[src/rtl/swu_window_maxpool.sv]
// Sliding-window max pooling stage.
// Consumes window words (kh outer, kw middle, channel fold inner) and emits one
// pooled word per channel fold when the last tap of that fold arrives.
// Running per-lane maxima live in a small accumulator memory indexed by fold.

module swu_window_maxpool #(
  parameter int SIMD          = 1,
  parameter int IFMChannels   = 2,
  parameter int KERNEL_HEIGHT = 3,
  parameter int KERNEL_WIDTH  = 3,
  parameter int OFMWidth      = 3,
  parameter int OFMHeight     = 5,
  parameter int IP_PRECISION  = 8,
  parameter int SIGNED        = 0,
  parameter     RAM_STYLE     = "auto"
) (
  input  logic                         clk,
  input  logic                         reset,
  input  logic [SIMD*IP_PRECISION-1:0] ip_axis_tdata,
  input  logic                         ip_axis_tvalid,
  output logic                         ip_axis_tready,
  output logic [SIMD*IP_PRECISION-1:0] op_axis_tdata,
  output logic                         op_axis_tvalid,
  input  logic                         op_axis_tready,
  output logic                         frame_done
);

  localparam int W            = SIMD * IP_PRECISION;
  localparam int EFF_CHANNELS = IFMChannels / SIMD;
  localparam int NTAPS        = KERNEL_HEIGHT * KERNEL_WIDTH;
  localparam int NPIX         = OFMWidth * OFMHeight;

  localparam int CW = (EFF_CHANNELS > 1) ? $clog2(EFF_CHANNELS) : 1;
  localparam int TW = (NTAPS > 1) ? $clog2(NTAPS) : 1;
  localparam int PW = (NPIX > 1) ? $clog2(NPIX) : 1;

  // A single-fold design still gets a 1-bit fold index, so keep the memory
  // deep enough that the index never addresses outside it.
  localparam int ACC_DEPTH = (EFF_CHANNELS > 1) ? EFF_CHANNELS : 2;

  localparam logic [CW-1:0] C_LAST = CW'(EFF_CHANNELS - 1);
  localparam logic [TW-1:0] T_LAST = TW'(NTAPS - 1);
  localparam logic [PW-1:0] P_LAST = PW'(NPIX - 1);

  logic [CW-1:0] c;
  logic [TW-1:0] t;
  logic [PW-1:0] p;

  (* ram_style = RAM_STYLE *) logic [W-1:0] acc [ACC_DEPTH];

  logic [W-1:0] acc_rd;
  logic [W-1:0] pooled;
  logic         first_tap;
  logic         last_tap;
  logic         in_hs;

  // Lane-wise maximum; lanes never interact and ties return the common value.
  function automatic logic [W-1:0] lane_max(input logic [W-1:0] a,
                                            input logic [W-1:0] b);
    logic [IP_PRECISION-1:0] la;
    logic [IP_PRECISION-1:0] lb;
    logic                    take;
    lane_max = '0;
    for (int i = 0; i < SIMD; i++) begin
      la = a[i*IP_PRECISION +: IP_PRECISION];
      lb = b[i*IP_PRECISION +: IP_PRECISION];
      if (SIGNED != 0) take = $signed(lb) > $signed(la);
      else             take = lb > la;
      lane_max[i*IP_PRECISION +: IP_PRECISION] = take ? lb : la;
    end
  endfunction

  assign first_tap = (t == '0);
  assign last_tap  = (t == T_LAST);
  assign acc_rd    = acc[c];

  // The first tap seeds the running max, so a stale accumulator is never used.
  assign pooled = first_tap ? ip_axis_tdata : lane_max(acc_rd, ip_axis_tdata);

  // Only the last tap needs room in the output register; all other taps
  // land in the accumulator and can always be taken.
  assign ip_axis_tready = !last_tap || !op_axis_tvalid || op_axis_tready;
  assign in_hs          = ip_axis_tvalid && ip_axis_tready;

  // Accumulator update for every non-final tap (deliberately not reset).
  always_ff @(posedge clk) begin
    if (in_hs && !last_tap) acc[c] <= pooled;
  end

  // Fold, tap and pixel counters advance on each accepted input word.
  always_ff @(posedge clk or posedge reset) begin
    if (reset) begin
      c <= '0;
      t <= '0;
      p <= '0;
    end else if (in_hs) begin
      if (c == C_LAST) begin
        c <= '0;
        if (last_tap) begin
          t <= '0;
          if (p == P_LAST) p <= '0;
          else             p <= p + 1'b1;
        end else begin
          t <= t + 1'b1;
        end
      end else begin
        c <= c + 1'b1;
      end
    end
  end

  // Output register: load on a last-tap word, hold while stalled, clear once taken.
  always_ff @(posedge clk or posedge reset) begin
    if (reset) begin
      op_axis_tdata  <= '0;
      op_axis_tvalid <= 1'b0;
    end else if (in_hs && last_tap) begin
      op_axis_tdata  <= pooled;
      op_axis_tvalid <= 1'b1;
    end else if (op_axis_tready) begin
      op_axis_tvalid <= 1'b0;
    end
  end

  // One-cycle pulse after the final word of the final pixel in a frame.
  always_ff @(posedge clk or posedge reset) begin
    if (reset) frame_done <= 1'b0;
    else       frame_done <= in_hs && (c == C_LAST) && last_tap && (p == P_LAST);
  end

endmodule
[config.mk]
export PLATFORM = asap7
export DESIGN_NAME = swu_window_maxpool
export DESIGN_NICKNAME = d
export VERILOG_FILES = /design/src/rtl/swu_window_maxpool.sv
export SDC_FILE = /design/constraint.sdc
export NUM_CORES = 1
export LEC_CHECK = 0
export ABC_CLOCK_PERIOD_IN_PS = 410
export BUFFER_PORTS_ARGS = -buffer_cell BUFx2_ASAP7_75t_R
export CORE_MARGIN = 0.5
export CORE_UTILIZATION = 34
export CORNER = BC
export CTS_CLUSTER_SIZE = 12
export DETAILED_ROUTE_END_ITERATION = 10
export SKIP_LAST_GASP = 1
export SLEW_MARGIN = 20
export SYNTH_ARGS = -nofsm -noshare
export SYNTH_HDL_FRONTEND = slang
export SYNTH_SLANG_ARGS = --single-unit
[constraint.sdc]
# times in ps, capacitances in fF
create_clock -name clk -period 410 [get_ports clk]
set_clock_uncertainty 15 [all_clocks]
set_input_delay 82 -clock clk [delete_from_list [all_inputs] [get_ports clk]]
set_output_delay 82 -clock clk [all_outputs]
set_load 1 [all_outputs]
==> results of run 1 <==
==> cell usage in the layout, fill, tap and decap left out <==
cell type and n:
AO22x1 3, XOR2x2 7, AO21x1 4, OA22x2 2
AND5x1 1, AOI21x1 1, INVx1 19, AND4x1 1
OR2x2 5, BUFx4f 1, OA31x2 24, DFFASRHQNx1 19
INVx4 1, OA21x2 12, AO21x2 8, OR4x1 3
XNOR2x2 3, OAI21x1 3, NOR2x1 2, OA211x2 3
BUFx2 28, NOR3x2 8, AND3x1 3, XOR2x1 1
BUFx3 2, AND2x4 3, DFFHQNx1 16, NAND2x1 28
TIEHIx1 19, AND2x2 8, OR3x1 8, BUFx12 1
==> stage by stage <==
stage                     hold WS (ps)  setup WS, ps  instance area (um2)
final                             28.3          82.4                 37.2
after global placement            27.1          89.3                 36.4
after detailed placement          28.0          87.7                 36.4
after floorplan                   25.2           113                 34.0
after CTS                         28.4          84.8                 37.2
after global routing              29.9          74.4                 37.2
==> routing by layer <==
| layer | share of wire [%] | vias to the layer above | track usage, % |
|---|---|---|---|
| M1 | - | 760 | - |
| M2 | 43 | 1064 | 12.9 |
| M3 | 48 | 52 | 11.0 |
| M4 | 5.4 | 17 | 2.01 |
| M5 | 2.5 | 0 | 1.42 |
| M6 | 0 | 0 | 0 |
| M7 | 0 | - | 0 |
==> state kept, by name, summed over array words and instances, names as in the netlist <==
signal / count
op_axis_tdata: 8
c: 1
t: 4
frame_done: 1
p: 4
op_axis_tvalid: 1
acc: 16
==> kinds of logic after synthesis <==
| logic type | synth area share, % |
|---|---|
| compound gates | 27.5 |
| flops | 35.8 |
| buf+inv | 7.03 |
| simple gates | 24.2 |
| other cells | 0.132 |
| xor+xnor | 5.36 |
==> worst reg2reg max path, stage by stage (launching register included) <==
cell and delay [ps]:
DFFASRHQNx1 62, BUFx3 29, AND2x4 21, AO21x2 25, XOR2x1 21, AND5x1 21
NAND2x1 8, OA21x2 53, OA21x2 41, OA31x2 21
==> power breakdown <==
group | internal, mW | switching [mW] | total (mW)
Clock | 0.0418 | 0.0443 | 0.0860
Combinational | 0.258 | 0.245 | 0.503
Sequential | 0.225 | 0.0556 | 0.281
Total | 0.525 | 0.345 | 0.869
==> final timing paths <==
kind,endpoint,slack [ps],cells after the start
max in group asynchronous,op_axis_tdata[5],302,2
hold / removal,t[0],28,1
hold reg to reg,t[0],28,1
setup / recovery,op_axis_tdata[3],82,9
min in group asynchronous,op_axis_tdata[2],55,2
setup reg to reg,op_axis_tdata[3],82,9
==> cell type report <==
class	instances	area, um2	share of cell area, %
Multi-Input combinational cell	141	18.9	50.9
Sequential cell	35	11.9	31.9
Tap cell	72	2.10	5.64
Timing Repair Buffer	24	1.78	4.78
Inverter	20	0.919	2.47
Tie cell	19	0.831	2.23
Clock buffer	8	0.787	2.12
==> flow_summary.yaml, run 1 <==
status:
  outcome: "complete, no violations"
final_layout:
  fin_nets: 258
  fin_util_pct: 39.0
  antenna_cells: 0
  fillers: 467
  instances_no_fill: 319
  synthToLayoutAreaGrowth_pct: 12.2
  drive_gt1_share_pct: 47.0
min_path:
  hp-start: "t[0]"
  holdCritPathClass: "flip-flop to flip-flop"
routing:
  wl_m2_um: 226
  wl_m4_um: 28
  drc: 0
  route.vias.total: 1893
  wire_per_inst_um: 1.64
  vias_per_cell: 5.93
  wl_m3_um: 253
  drtAntennaViolNets: 0
  drt_iter0_markers: 17
  wl_um: 522
  drtPass1Iterations: 3
clock_network:
  numClockSinks: 35
  h-tree-depth: 2
  clock_latency_ps: 39
  post_cts_resized: 0
  cts_made_buffers: 5
  clk_pin_slew_ps: 24
  cts_buffer_depth: 2
  hold_buffers: 0
  cts_tree: "built"
  root_buffer: "BUFx2"
  cts_setup_buffers: 0
worst_setup_path:
  cp_top_family: "compound AO/OA/AOI/OAI gates"
  cpMostUsedCell: "OA21x2"
  cp.arrival_ps: 339
  crit_slowest_cell: "DFFASRHQNx1"
  cp-start-kind: "flip-flop"
  cp_max_fo: 16
  cp_num_buf_inv: 1
  slowest_delay_ps: 62
  required_ps: 422
  startpoint: "c"
  worst_r2r_startpoint: "c"
  worstPathCellList: "BUFx3, AND2x4, AO21x2, XOR2x1, AND5x1, NAND2x1, OA21x2, OA21x2, OA31x2"
  critPathCaptureType: "flip-flop"
  crit_type: "flip-flop to flip-flop"
yosys:
  ys_warn_count: 1
  synth-seq-cells: 35
  synth-async-reset-ratio_pct: 54.3
  yosysSeqAreaShare_pct: 35.8
  syn_area_per_cell_um2: 0.160
  synthTopCellsByCount: "NAND2x1 (28), OA31x2 (24), DFFASRHQNx1 (19), INVx1 (19), DFFHQNx1 (16)"
  synth.top_cell.area_share_pct: 21.7
  ys_types: 33
  syn_inst: 208
  synth_area_um2: 33.2
  yosys-top-cells-area: "DFFASRHQNx1 (22%), OA31x2 (16%), DFFHQNx1 (14%), NAND2x1 (7.4%), NOR3x2 (7.0%)"
  yosys.area.top_type: "DFFASRHQNx1"
  synth.most_common_cell: "NAND2x1"
  synth-main-ff-cell: "DFFASRHQNx1"
sta:
  finalHoldViolations: 0
  min_period_ps: 328
  fin_crit_sh_pct: 79.9
  fin_setup_tns_ps: 0
  slew_viol_final: 0
  worstMarginPinSlew_ps: 136
  relSlewSlack_pct: 57.6
  fmaxAchievable_mhz: 3050
  rsz0062_at_grt: "no"
  finalSetupViolCount: 0
die:
  dieArea_um2: 118
  initial_core_util_pct: 34.7
  pin_count: 23
  rows: 36
  die_h_um: 10.9
  core_um2: 95.5
  die_width_um: 10.9
power:
  power_density_mw_per_mm2: 23300
  p_leak_nw: 20.1
  peakVddDrop_v: 0.00419
  fin_total_pwr_uw: 869
global_routing:
  grt.overflow.total: 0
  grt_pass1_wl_um: 858
  grt.total_usage_pct: 5.60
  grt_max_degree: 20
  grt_pass1_vias: 1883
placed_design:
  portBuffers: 22
  place_congestion: 0.550
  dp_cells: 311
  dpl.hpwl_um: 373
job:
  maxCapViolCount: 0
Note: power is estimated with default switching activity, not from simulation.
==> run 2: changes to the inputs <==
--- a/config.mk
+++ b/config.mk
@@ -5,7 +5,7 @@
 export SDC_FILE = /design/constraint.sdc
 export NUM_CORES = 1
 export LEC_CHECK = 0
-export ABC_CLOCK_PERIOD_IN_PS = 410
+export ABC_CLOCK_PERIOD_IN_PS = 290
 export BUFFER_PORTS_ARGS = -buffer_cell BUFx2_ASAP7_75t_R
 export CORE_MARGIN = 0.5
 export CORE_UTILIZATION = 34
==> constraint.sdc (replaced) <==
# times in ps, capacitances in fF
create_clock -name clk -period 290 [get_ports clk]
set_clock_uncertainty 15 [all_clocks]
set_input_delay 58 -clock clk [delete_from_list [all_inputs] [get_ports clk]]
set_output_delay 58 -clock clk [all_outputs]
set_load 1 [all_outputs]
==> run 2 against run 1 <==
The flow now finishes with violations (negative setup slack). Utilization rose by 1.8 points. Routed wire length fell by 0.38%. Combinational power rose by 60%. Critical path depth rose by 2. Clock power rose by 31%. Worst setup slack got worse by 83 ps. Sequential share of layout area fell by 1.4 points. Highest routed layer unchanged.
==> flow_summary.yaml, run 2 (same netlist as run 1, synthesis figures left out) <==
sta:
  fin_setup_tns_ps: -0.707
  fin_crit_sh_pct: 100
  relSlewSlack_pct: 61.7
  finalHoldViolations: 0
  min_period_ps: 291
  worst_slack_ps: -0.542
  fmaxAchievable_mhz: 3440
  worstMarginPinSlew_ps: 123
  slew_viol_final: 0
  rsz0062_at_grt: "yes"
  finalSetupViolCount: 2
die:
  die_h_um: 10.9
  initial_core_util_pct: 34.7
  pin_count: 23
  core_um2: 95.5
  die_width_um: 10.9
  rows: 36
  dieArea_um2: 118
clock_network:
  root_buffer: "BUFx2"
  cts_tree: "built"
  numClockSinks: 35
  post_cts_resized: 0
  clk_pin_slew_ps: 23
  clock_latency_ps: 39
  cts_made_buffers: 5
  h-tree-depth: 2
  cts_setup_buffers: 0
  cts_buffer_depth: 2
  hold_buffers: 0
power:
  fin_total_pwr_mw: 1.31
  power_density_mw_per_mm2: 33600
  p_leak_nw: 21.7
  sw_frac_of_total_pct: 38.3
  peakVddDrop_v: 0.00588
  p_comb_share_pct: 61.6
  p_int_uw: 808
  pwr-share-seq_pct: 29.8
  power_frac_clock_pct: 8.6
  p_switching_uw: 502
final_layout:
  fin_util_pct: 40.8
  largest_register: "acc"
  fin_nets: 276
  drive_gt1_share_pct: 50.6
  synthToLayoutAreaGrowth_pct: 17.4
  reg_top3: "acc: 16 flops, op_axis_tdata: 8 flops"
  antenna_cells: 0
  most-common-layout-cells: "NAND2x1 (28), BUFx2 (28), OA31x2 (24)"
  largest_reg_flops: 16
status:
  violations: "negative setup slack"
  outcome: "finished, violations left"
routing:
  wire_per_inst_um: 1.54
  vias_per_cell: 5.85
  route.vias.total: 1973
  drt_iter0_markers: 26
  wl_um: 520
  drtPass1Iterations: 2
  drtAntennaViolNets: 0
  drc: 0
worst_setup_path:
  critPathCaptureType: "flip-flop"
  required_ps: 300
  cp_num_buf_inv: 3
  worstPathCellList: "BUFx6f, AND2x2, AO21x2, AO22x1, OA211x2, OA22x2, OA21x2, BUFx6f, BUFx3, NOR3x2, OA31x2"
  startpoint: "c"
  cp-start-kind: "flip-flop"
  r2r_setup_slack_ps: -0.5
  path_depth: 11
  crit_type: "flip-flop to flip-flop"
  cp.arrival_ps: 301
  cp-endpoint: "op_axis_tdata[0]"
  slowest_delay_ps: 48
  crit_slowest_cell: "DFFASRHQNx1"
  cpMostUsedCell: "BUFx6f"
  worst_r2r_startpoint: "c"
  cp_max_fo: 10
  cp_top_family: "compound AO/OA/AOI/OAI gates"
  reg2regPathDepth: 11
  reg2reg_to: "op_axis_tdata[0]"
placed_design:
  portBuffers: 22
  dpl.hpwl_um: 390
  place_congestion: 0.559
  place_ws_ps: 2.08
min_path:
  holdCritPathClass: "input port to flip-flop"
  hold_path_depth: 2
job:
  maxCapViolCount: 0
global_routing:
  grt.total_usage_pct: 5.54
  grt.overflow.total: 0
  grt_max_degree: 20
  grt_pass1_wl_um: 858
  grt_pass1_vias: 1894
run 2: changes by cell type in the layout (fill, tap and decap cells not counted):
| cell | previous run | this run |
|---|---|---|
| BUFx12 | 1 | 0 |
| BUFx3 | 2 | 16 |
| BUFx8 | 0 | 1 |
| BUFx6f | 0 | 4 |
run 2: routing by layer:
| metal | routed length [um] | part of all wire [%] | global-route usage, % |
|---|---|---|---|
| M2 | 239 | 46 | 13.4 |
| M3 | 245 | 47 | 10.6 |
| M4 | 23 | 4.4 | 1.81 |
| M5 | 12 | 2.3 | 1.28 |
| M6 | 0 | 0 | 0 |
| M7 | 0 | 0 | 0 |
run 2: worst min-delay path by stage:
stage | end | slack, ps | from
after floorplan | t[0] | 25 | t[0]
after global placement | t[0] | 27 | t[0]
after detailed placement | t[0] | 28 | t[0]
after CTS | op_axis_tvalid | 17 | ip_axis_tvalid
after global routing | op_axis_tvalid | 16 | ip_axis_tvalid
final | op_axis_tvalid | 18 | ip_axis_tvalid
run 2: power by group through the flow:
stage | combinational, mW | clock [mW] | sequential, mW
final | 0.807 | 0.113 | 0.391
after global routing | 0.841 | 0.119 | 0.397
after CTS | 0.812 | 0.114 | 0.392
after detailed placement | 0.809 | 0 | 0.398
after global placement | 0.807 | 0 | 0.399
after floorplan | 0.699 | 0 | 0.390
run 2: area by class of cell:
cell class | instances | area [um2]
clock buffer | 8 | 0.729
inverter | 20 | 0.919
fill | 454 | 56.6
sequential | 35 | 11.9
timing repair buffer | 42 | 3.59
tie | 19 | 0.831
tap | 72 | 2.10
multi-input combinational | 141 | 18.9
run 2: worst register-to-register path, stage delays in order (launching register included):
cell and delay (ps):
DFFASRHQNx1 48, BUFx6f 21, AND2x2 17, AO21x2 21, AO22x1 20, OA211x2 25, OA22x2 19, OA21x2 21
BUFx6f 17, BUFx3 19, NOR3x2 14, OA31x2 22
run 2: per-stage QoR:
stage / cell area [um2] / hold WS [ps] / cells
2_1_floorplan: 34.0 / 25.2 / 226
3_3_place_gp: 38.2 / 27.0 / 329
3_5_place_dp: 38.2 / 27.5 / 329
4_1_cts: 39.0 / 16.9 / 337
5_1_grt: 39.0 / 16.3 / 337
6_report: 39.0 / 17.9 / 337
==> run 3: changes to the inputs <==
--- a/config.mk
+++ b/config.mk
@@ -8,8 +8,9 @@
 export ABC_CLOCK_PERIOD_IN_PS = 290
 export BUFFER_PORTS_ARGS = -buffer_cell BUFx2_ASAP7_75t_R
 export CORE_MARGIN = 0.5
-export CORE_UTILIZATION = 34
+export CORE_UTILIZATION = 40
 export CORNER = BC
+export CTS_BUF_LIST = BUFx2_ASAP7_75t_R BUFx4_ASAP7_75t_R BUFx8_ASAP7_75t_R
 export CTS_CLUSTER_SIZE = 12
 export DETAILED_ROUTE_END_ITERATION = 10
 export SKIP_LAST_GASP = 1
==> run 3 against run 2 <==
The flow now finishes without violations. Clock-buffer cell count decreased by 2. Sequential share of layout area increased by 0.58 points. Sequential cell count unchanged. Design area decreased by 1.9%. Via count decreased by 0.10%. Utilization increased by 6.8 points. Total power decreased by 2.4%. Critical path depth decreased by 1. Combinational power decreased by 3.2%. Highest routed layer unchanged.
==> flow_summary.yaml, run 3 (same netlist as run 1, synthesis figures left out) <==
status:
  outcome: "complete, no violations"
routing:
  wire_per_inst_um: 1.62
  drtAntennaViolNets: 0
  vias_per_cell: 6.05
  drtPass1Iterations: 3
  drc: 0
  wl_um: 527
  drt_iter0_markers: 29
  route.vias.total: 1971
worst_setup_path:
  critPathCaptureType: "flip-flop"
  cp.arrival_ps: 299
  cp_max_fo: 8
  crit_type: "flip-flop to flip-flop"
  cp-start-kind: "flip-flop"
  reg2regPathDepth: 10
  required_ps: 302
final_layout:
  reg_top3: "acc: 16 flops, op_axis_tdata: 8 flops"
  multiInputGateArea_um2: 18.9
  antenna_cells: 0
  layout_commonest_cell: "NAND2x1"
  fin_nets: 271
  synthToLayoutAreaGrowth_pct: 15.2
  drive_gt1_share_pct: 49.6
  regArea_um2: 11.9
  largest_register: "acc"
  most-common-layout-cells: "NAND2x1 (28), BUFx2 (27), OA31x2 (24)"
  fillers: 427
  instances_no_fill: 326
  largest_reg_flops: 16
global_routing:
  grt_pass1_vias: 1898
  grt.overflow.total: 0
  grt_max_degree: 20
  grt.total_usage_pct: 6.84
  grt_pass1_wl_um: 874
die:
  rows: 33
  die_h_um: 10.1
  dieArea_um2: 102
  die_width_um: 10.1
  core_um2: 80.4
  pin_count: 23
  initial_core_util_pct: 41.3
placed_design:
  portBuffers: 22
  dp_cells: 315
  place_congestion: 0.537
  dpl.hpwl_um: 371
clock_network:
  cts_tree: "built"
  root_buffer: "BUFx2"
  numClockSinks: 35
  clk_pin_slew_ps: 25
  cts_buffer_depth: 2
  h-tree-depth: 2
  cts_made_buffers: 5
  clock_latency_ps: 39
sta:
  fmaxAchievable_mhz: 3480
  fin_crit_sh_pct: 99.1
  fin_setup_tns_ps: 0
  worstMarginPinSlew_ps: 128
  min_period_ps: 288
  finalSetupViolCount: 0
  relSlewSlack_pct: 60.1
  rsz0062_at_grt: "yes"
  slew_viol_final: 0
  finalHoldViolations: 0
min_path:
  holdCritPathClass: "input port to flip-flop"
  hold_path_depth: 2
power:
  power_density_mw_per_mm2: 33400
  peakVddDrop_v: 0.00552
  p_leak_nw: 21.2
  fin_total_pwr_mw: 1.28
job:
  maxCapViolCount: 0
run 3: final cells by class:
cell class	instances	area share, %
repair buffers	37	8.08
clock inverters	2	0.343
well taps	66	5.03
tie cells	19	2.17
multi-input cells	141	49.5
inverters	20	2.40
clock buffers	6	1.41
flip-flops and latches	35	31.0
run 3: critical path: stages, from the launching register on:
cell and delay (ps):
DFFASRHQNx1 49, BUFx6f 20, AND2x2 16, AO21x2 20
XOR2x2 25, AND4x1 24, OA211x2 21, OA21x2 19
BUFx6f 19, OA21x2 24, OA31x2 21
run 3: final timing paths:
path,from,to,slack (ps)
setup reg to reg,c,op_axis_tdata[6],2
setup / recovery,c,op_axis_tdata[6],2
min in group asynchronous,reset,p[2],32
hold reg to reg,t[0],t[0],27
max in group asynchronous,reset,op_axis_tdata[4],207
hold / removal,ip_axis_tvalid,op_axis_tvalid,17
run 3: layer usage:
metal / track usage [%] / wire, um / up-vias
M1: - / - / 787
M2: 16.2 / 232 / 1126
M3: 13.4 / 260 / 44
M4: 2.11 / 22 / 14
M5: 1.77 / 12 / 0
M6: 0 / 0 / 0
M7: 0 / 0 / -
run 3: stage by stage:
step,area [um2],util [%],worst slack (ps),hold slack (ps)
3_3_place_gp,37.3,46.4,5.18,26.6
6_report,38.2,47.6,2.48,17.4
5_1_grt,38.2,47.6,-4.43,14.1
2_1_floorplan,34.0,-,-5.49,25.2
4_1_cts,38.1,47.4,0.259,16.1
3_5_place_dp,37.3,46.4,2.43,27.1
run 3: power breakdown:
| part | switching [mW] | internal (mW) |
|---|---|---|
| logic | 0.366 | 0.415 |
| registers | 0.0732 | 0.318 |
| clock network | 0.0647 | 0.0418 |
| total | 0.504 | 0.775 |
run 3: what timing repair did:
item / 4_1_cts / 5_1_grt
hold buffers: 0 / 0
gates resized for setup: 0 / 0
setup buffers: 1 / 2
pin swaps: 0 / 3
setup endpoints to repair: 6 / 23
